--- src/rtl/magnetron_potencia.sv ---
// Magnetron enable with PWM power levels, door-open pause and stop/clear handling.
// Optional ramp-up of the effective power level is enabled with `define SOFT_START_EN.
module magnetron_potencia #(
    parameter int NIVEIS      = 10,
    parameter int SLOT_CICLOS = 4,
    parameter int NW          = 4
) (
    input  logic          clk,
    input  logic          resetn,
    input  logic          comecan,
    input  logic          paren,
    input  logic          limpan,
    input  logic          portafechada,
    input  logic          tdone,
    input  logic [NW-1:0] nivel,
    output logic          m_on,
    output logic          ativo,
    output logic          pausado
);

    localparam int P  = NIVEIS * SLOT_CICLOS;
    localparam int CW = $clog2(P);
    localparam int PW = $clog2(P + 1);

    localparam logic [CW-1:0] CNT_MAX = CW'(P - 1);
    localparam logic [NW-1:0] NIV_MAX = NW'(NIVEIS);
    localparam logic [PW-1:0] SLOT    = PW'(SLOT_CICLOS);

    typedef enum logic [1:0] {
        OCIOSO    = 2'd0,
        AQUECENDO = 2'd1,
        PAUSADO   = 2'd2
    } estado_t;

    estado_t       estado_q, estado_d;
    logic [CW-1:0] cnt_q, cnt_d;
    logic [NW-1:0] nivel_lat_q, nivel_lat_d;
    logic [NW-1:0] nivel_eff_d;
    logic [NW-1:0] nivel_clamp;
    logic          comecan_q;
    logic          m_on_r_q, m_on_r_d;
    logic          ativo_q, pausado_q;
    logic          press, parar;

`ifdef SOFT_START_EN
    logic [NW-1:0] nivel_eff_q;
    logic          entra, wrap;
`endif

    always_comb begin
        nivel_clamp = (nivel > NIV_MAX) ? NIV_MAX : nivel;
        press       = comecan_q & ~comecan;
        parar       = ~paren | ~limpan | tdone;

        estado_d    = estado_q;
        cnt_d       = cnt_q;
        nivel_lat_d = nivel_lat_q;

        // Stop/clear/timer beats door and start press from every state.
        if (parar) begin
            estado_d = OCIOSO;
            cnt_d    = '0;
        end else begin
            unique case (estado_q)
                OCIOSO: begin
                    cnt_d = '0;
                    if (press && portafechada && (nivel != '0)) begin
                        estado_d    = AQUECENDO;
                        nivel_lat_d = nivel_clamp;
                    end
                end
                AQUECENDO: begin
                    if (!portafechada) begin
                        estado_d = PAUSADO;
                        cnt_d    = '0;
                    end else if (cnt_q == CNT_MAX) begin
                        cnt_d       = '0;
                        nivel_lat_d = nivel_clamp;
                    end else begin
                        cnt_d = cnt_q + CW'(1);
                    end
                end
                PAUSADO: begin
                    cnt_d = '0;
                    if (press && portafechada) begin
                        estado_d    = AQUECENDO;
                        nivel_lat_d = nivel_clamp;
                    end
                end
                default: begin
                    estado_d = OCIOSO;
                    cnt_d    = '0;
                end
            endcase
        end

`ifdef SOFT_START_EN
        entra = (estado_d == AQUECENDO) && (estado_q != AQUECENDO);
        wrap  = (estado_d == AQUECENDO) && (estado_q == AQUECENDO) && (cnt_q == CNT_MAX);
        // Ramp climbs one step per period wrap; a lowered level is followed at the wrap.
        if (estado_d != AQUECENDO) begin
            nivel_eff_d = '0;
        end else if (entra) begin
            nivel_eff_d = (nivel_lat_d != '0) ? NW'(1) : '0;
        end else if (wrap) begin
            nivel_eff_d = (nivel_eff_q < nivel_lat_d) ? (nivel_eff_q + NW'(1)) : nivel_lat_d;
        end else begin
            nivel_eff_d = nivel_eff_q;
        end
`else
        nivel_eff_d = nivel_lat_d;
`endif

        // Computed from next-state values so the registered PWM lines up with cnt_q.
        m_on_r_d = (estado_d == AQUECENDO) &&
                   (PW'(cnt_d) < (PW'(nivel_eff_d) * SLOT));
    end

    always_ff @(posedge clk) begin
        if (!resetn) begin
            estado_q    <= OCIOSO;
            cnt_q       <= '0;
            nivel_lat_q <= '0;
            comecan_q   <= 1'b1;
            m_on_r_q    <= 1'b0;
            ativo_q     <= 1'b0;
            pausado_q   <= 1'b0;
`ifdef SOFT_START_EN
            nivel_eff_q <= '0;
`endif
        end else begin
            estado_q    <= estado_d;
            cnt_q       <= cnt_d;
            nivel_lat_q <= nivel_lat_d;
            comecan_q   <= comecan;
            m_on_r_q    <= m_on_r_d;
            ativo_q     <= (estado_d == AQUECENDO);
            pausado_q   <= (estado_d == PAUSADO);
`ifdef SOFT_START_EN
            nivel_eff_q <= nivel_eff_d;
`endif
        end
    end

    // Door gating stays combinational so the magnetron drops in the cycle the door opens.
    assign m_on    = m_on_r_q & portafechada & (estado_q == AQUECENDO);
    assign ativo   = ativo_q;
    assign pausado = pausado_q;

endmodule

--- config.mk ---
export PLATFORM = ihp-sg13g2
export DESIGN_NAME = magnetron_potencia
export DESIGN_NICKNAME = d
export VERILOG_FILES = /design/src/rtl/magnetron_potencia.sv
export SDC_FILE = /design/constraint.sdc
export NUM_CORES = 1
export LEC_CHECK = 0
export ABC_AREA = 1
export ABC_CLOCK_PERIOD_IN_PS = 2900
export BUFFER_PORTS_ARGS = -buffer_cell sg13g2_buf_2
export CAP_MARGIN = 20
export CORE_AREA = 30 30 93 96
export DETAILED_ROUTE_END_ITERATION = 10
export DIE_AREA = 0 0 123 126
export SLEW_MARGIN = 25
export SYNTH_ARGS = -nofsm -noshare
export SYNTH_HDL_FRONTEND = slang
export SYNTH_SLANG_ARGS = --single-unit
--- constraint.sdc ---
create_clock -name clk -period 2.9 [get_ports clk]
set_clock_uncertainty 0.1 [all_clocks]
set_input_delay 0.725 -clock clk [delete_from_list [all_inputs] [get_ports clk]]
set_output_delay 0.725 -clock clk [all_outputs]
set_load 0.02 [all_outputs]
=== After elaboration in Yosys (flattened, before gate mapping) ===
Cells that the tools add are included.

* Bits in writable memories: 0
* Logic and storage cells: 44
* Memories: 0
* Latch bits: 0
* Output and inout bits: 3
* Input port bits: 11
* ROM bits: 0
* Bits in registers: 16

* Bitwise operators: 8
* $lt $le $gt $ge: 2
* Multiply operators: 0
* Add/subtract/negate cells: 1
* Divide/modulo/power cells: 0
* Reductions and logical operators: 5
* Shifts and indexed selects: 0
* Mux-type cells: 16
* Equality and inequality tests: 5

{| class="wikitable"
|+ Operators with widths
! cell !! number
|-
| $mux W4 || 6
|-
| $mux W6 || 4
|-
| $pmux W4 S3 || 1
|-
| $mux W2 || 4
|-
| $add A6 B1 Y6 const B || 1
|-
| $eq A6 B6 Y1 const B || 1
|-
| $lt A6 B6 Y1 || 1
|-
| $pmux W2 S3 || 1
|-
| $eq A2 B1 Y1 const B || 2
|-
| $eq A2 B2 Y1 const B || 2
|-
| $gt A4 B4 Y1 const B || 1
|-
| $reduce_bool A4 Y1 || 1
|-
| $and A1 B1 Y1 || 3
|-
| $logic_and A1 B1 Y1 || 3
|-
| $not A1 Y1 || 3
|-
| $logic_not A2 Y1 || 1
|-
| $or A1 B1 Y1 || 2
|}

=== Depth between registers and ports, before layout ===
Gate-level depths: netlist (run 1).

* Word-level depth: 9
* Gate-level depth with buffers: 13
* Depth with buffers taken out: 13

=== Least setup slack after synthesis (run 1) ===
No wires, ideal clock.

* Path kind: in2out
* Start point: input portafechada
* End point: output m_on
* Arrival time: 1002 ps
* Stages on the path: 2
* Data required time: 2075 ps
* Path slack: 1073 ps
* Buffers on the path: 0
* Path through: nand3_1 nor2b_1

* Longest elaborated chain between the ends: 2

{| class="wikitable"
|+ RTL lines
! what !! RTL line !! RTL
|-
| from (decl) || 13 || <nowiki>input logic portafechada,</nowiki>
|-
| $and A1 B1 Y1 (2 in series) || 146 || <nowiki>assign m_on = m_on_r_q & portafechada & (estado_q == AQUECENDO);</nowiki>
|-
| to (decl) || 16 || <nowiki>output logic m_on,</nowiki>
|}

No other way between the ends.

=== Final worst setup path (run 1) ===
Same ends and word-level chain as after synthesis.

==> run metrics, run 1 <==
Tmin final=1.95 ns; FP Rows=17; FF+latch count, synth=14; synthesized area per cell=12.2 um2; Initial Util=42.2%; vias per inst=5.10; drt wl/cell=17.7 um; Yosys Warn Count=1; final setup TNS=0 ns; clock power share=18.1%; HP Start=cnt_q[0]; outcome=finished clean; num tapcells=0; DR DRC count=0; Die X-Extent=123 um; Worst Setup SP=portafechada; critical path arrival=1.12 ns; Sw Share=15.5%; Die Y=126 um; postcts setup bufs=0; Critical Path End Type=output pin; die area=0.0155 mm2; sequential power share=76.1%; CP max FO=5; Pwr Density=176 mW/mm2; main area contributors after synthesis=dfrbpq_1, nand2_1, nor2_1, nand3_1, a21oi_1; largest net degree at the start of global routing=9; ant diodes=0; Placed Cells=165; combinational share of power=5.8%; initial antenna violation count=0; via count=857; Worst-Skew Late Latency=0.18 ns; Max Transition Viols Final=0; GRT Overall Usage=2.74%; non-filler cells, final=168; register area share after synthesis=40.5%; number of global-route vias before repair=859; Sinks on Clock Net=14; RSZ-0062 raised after global routing=false; DR pass1 iterations=4; Critical R2R Launch=estado_q[1]; post-detail-place hpwl=2.50 mm; share of layout cells above drive strength 1=15.5%; Clock Pin Slew Worst Setup and Hold Paths=0.07 ns; number of H-tree levels=1; Min-Delay Path Class=reg -> reg; cell taking the most area after synthesis=dfrbpq_1; area of the mapped netlist=0.00169 mm2; commonest non-fill, non-tap cell in the layout=nand2_1; Util after Layout=48.2%; DRT iter0 DRCs=37; CP Class=in -> out; clk buf depth=2; top achievable clock speed=514 MHz; Synth Instances=139; CTS tree=built; CTS Buf Count=3; period utilization=67.1%; Routed Antenna Nets=0; Root Buffer=buf_2; Slew @ Worst Pin=0.206 ns; fill cell count=264; hold-fix buffers at CTS=0; relative slew slack=91.8%; area share of the largest cell type after synthesis=40.5%; leak pwr=132 nW; I/O Pins=14; final-report setup violation count=0; first-pass GRT wire length=4.80 mm; # resized after CTS=0; routability congestion estimate from global placement=0.497; Port Buffers=13; Nets=181; switching pwr=0.0528 mW; post-synth cell types=18; final hold viol count=0; pins over their fanout limit=0; worst path required time=2.08 ns; Layout area overhead=14.1%; routed wire length=2.97 mm; max-cap viol count=0; Worst VDD drop=2.63 mV; most frequent cells in the layout=nand2_1, nor2_1, buf_2, dfrbpq_1, tiehi; GR Overflow Total=0; Startpoint Class=primary input; Internal=0.287 mW; Core Box Area=0.00401 mm2
[worst paths after layout]
path	depth (start not counted)	slack, ns	endpoint
hold / removal	1	0.20	cnt_q[0]
setup / recovery	4	0.95	m_on
setup reg to reg	11	1.51	m_on_r_q
hold reg to reg	1	0.20	cnt_q[0]
[per-layer routing]
layer   wire length (um)  part of all wire, %  global-route usage (%)
Metal5                 0                    0                       0
Metal4                39                  1.3                       0
Metal3              1210                   41                    3.96
Metal2              1720                   58                    7.47
[registers in the layout (all words and copies together), names as in the netlist]
name,cells
cnt_q,6
nivel_lat_q,4
ativo,1
comecan_q,1
estado_q,1
m_on_r_q,1
[worst max-delay path, stage by stage]
cell and delay (ns):
buf_2 0.08, nand3_1 0.13, nor2b_1 0.08, buf_2 0.11
[final cells by class]
cell class / instances / area (um2) / area share, %
multi-input combinational: 109 / 914 / 47.3
sequential: 14 / 686 / 35.5
timing repair buffer: 13 / 118 / 6.10
tie: 14 / 102 / 5.26
inverter: 15 / 85.3 / 4.41
clock buffer: 3 / 27.2 / 1.41
[synthesized netlist by cell type, drive strengths merged]
cell type,instances
nand2b,3
nor2,25
nand3,11
xnor2,1
nor3,8
dfrbpq,14
a221oi,1
nor2b,6
o21ai,1
a21oi,8
nand3b,2
and2,1
tiehi,1
nand2,42
inv,15
[stage by stage]
stage | cell area (um2) | total power, mW | worst slack, ns | hold slack, ns
final | 1930 | 0.340 | 0.953 | 0.195
after CTS | 1930 | 0.342 | 0.943 | 0.203
after global routing | 1930 | 0.350 | 0.914 | 0.228
after detailed placement | 1910 | 0.284 | 0.918 | 0.180
after global placement | 1910 | 0.284 | 0.943 | 0.172
after floorplan | 1790 | 0.276 | 1.07 | 0.157
[logic make-up (layout without fill, tap and decap cells)]
group                  after synthesis  in the layout  synth area share, %
AND/OR/NAND/NOR                     98             98                 47.5
AO/OA/AOI/OAI                       10             10                 5.68
other                                1             14                0.429
buffers and inverters               15             31                 5.04
flip-flops                          14             14                 40.5
XOR/XNOR                             1              1                0.857
[power groups by stage]
stage / clock (mW) / combinational, mW / sequential [mW]
2_1_floorplan: 0 / 0.0112 / 0.265
3_3_place_gp: 0 / 0.0190 / 0.265
3_5_place_dp: 0 / 0.0195 / 0.265
4_1_cts: 0.0647 / 0.0196 / 0.258
5_1_grt: 0.0702 / 0.0222 / 0.258
6_report: 0.0613 / 0.0198 / 0.258
No activity file was read; power rests on OpenSTA's default activity.
==> run 2, diff against run 1 <==
- ABC_CLOCK_PERIOD_IN_PS: 2900 -> 2000
- clock period: 2.9 -> 2 ns (I/O delays scaled with it)
==> run 2 against run 1 <==
Die area is the same. Sequential power grew 45%. Setup slack lost 0.54 ns. Critical path depth grew 8. Global-route usage grew 0.17 points. Clock power grew 46%. Combinational power grew 44%. Critical endpoint is now m_on_r_q. Largest power group unchanged.
==> run metrics, run 2 (same netlist as run 1, synthesis figures left out) <==
routability congestion estimate from global placement=0.500; setup slack after layout=0.409 ns; postcts setup bufs=0; num tapcells=0; R2R Path End=m_on_r_q; Nets=181; I/O Pins=14; vias per inst=5.33; max-cap viol count=0; drt wl/cell=18.9 um; Placed Cells=165; number of H-tree levels=1; largest registers=cnt_q x6, nivel_lat_q x4; Hold EP=cnt_q[0]; Routed Antenna Nets=0; Pwr Density=255 mW/mm2; final hold viol count=0; final setup TNS=0 ns; GRT Overall Usage=2.91%; Port Buffers=13; largest net degree at the start of global routing=9; via count=895; GR Overflow Total=0; Critical R2R Launch=estado_q[1]; # resized after CTS=0; hold-fix buffers at CTS=0; share of layout cells above drive strength 1=15.5%; first-pass GRT wire length=5.18 mm; commonest non-fill, non-tap cell in the layout=nand2_1; non-filler cells, final=168; DR pass1 iterations=4; WHS=0.198 ns; HP Start=cnt_q[0]; fill cell count=280; Initial Util=42.2%; post-detail-place hpwl=2.65 mm; ant diodes=0; routed wire length=3.17 mm; Tmin final=1.59 ns; pins over their fanout limit=0; CP Class=in -> reg; critical path arrival=1.56 ns; Clock Pin Slew Worst Setup and Hold Paths=0.08 ns; CTS Buf Count=3; period utilization=79.6%; relative slew slack=92.1%; Slew @ Worst Pin=0.197 ns; Core Box Area=0.00401 mm2; outcome=finished clean; final-report setup violation count=0; Min-Delay Path Class=reg -> reg; Sinks on Clock Net=14; hold path depth=1; max reg flops=6; RSZ-0062 raised after global routing=false; Startpoint Class=primary input; Critical Path End Type=flop; Root Buffer=buf_2; die area=0.0155 mm2; Top reg by flops=cnt_q; Die Y=126 um; most frequent cells in the layout=nand2_1, nor2_1, buf_2, dfrbpq_1, tiehi; Worst R2R Setup Slack=0.55 ns; Die X-Extent=123 um; DR DRC count=0; Max Transition Viols Final=0; FP Rows=17; Worst-Skew Late Latency=0.18 ns; top achievable clock speed=628 MHz; Worst VDD drop=2.51 mV; number of global-route vias before repair=889; worst path required time=1.97 ns; FF-to-FF path depth=11; CP max FO=5; initial antenna violation count=0; worst slack at placement=0.222 ns; DRT iter0 DRCs=40; CTS tree=built; Layout area overhead=14.1%; leak pwr=129 nW; Worst Setup SP=tdone; clk buf depth=2
[run 2: routing by layer]
metal	routed length (um)	global-route usage, %	up-vias	share of wire [%]
Metal5	0	0	-	0
Metal4	48	0	0	1.5
Metal3	1290	4.19	12	41
Metal2	1820	7.95	389	58
Metal1	-	-	494	-
[run 2: final cells by class]
cell class	instances	area, um2	share of cell area [%]
inverter	15	85.3	4.41
clock buffer	3	27.2	1.41
sequential	14	686	35.5
timing repair buffer	13	118	6.10
tie	14	102	5.26
multi-input combinational	109	914	47.3
[run 2: critical path, cell delays in order]
cell	delay [ns]
buf_2	0.06
inv_2	0.02
nand3_1	0.17
nor2_2	0.12
inv_2	0.06
nor2_2	0.09
nand3_1	0.17
nor3_1	0.17
nor2_1	0.07
nand2_1	0.05
nor2_2	0.04
nor2_2	0.04
[run 2: worst max-delay path by stage]
stage	endpoint	slack (ns)
2_1_floorplan	m_on_r_q	0.52
3_3_place_gp	m_on_r_q	0.31
3_5_place_dp	m_on_r_q	0.22
4_1_cts	m_on_r_q	0.42
5_1_grt	m_on_r_q	0.34
6_report	m_on_r_q	0.41
[run 2: stage by stage]
stage	instance area (um2)	utilization, %	power [mW]
3_3_place_gp	1910	47.5	0.411
5_1_grt	1930	48.2	0.511
6_report	1930	48.2	0.493
2_1_floorplan	1790	-	0.400
4_1_cts	1930	48.2	0.498
3_5_place_dp	1910	47.5	0.412
[run 2: power breakdown]
group | total [mW] | internal, mW | switching, mW
Combinational | 0.0285 | 0.0112 | 0.0174
Sequential | 0.375 | 0.374 | 0.000628
Clock | 0.0895 | 0.0304 | 0.0590
Total | 0.493 | 0.416 | 0.0770
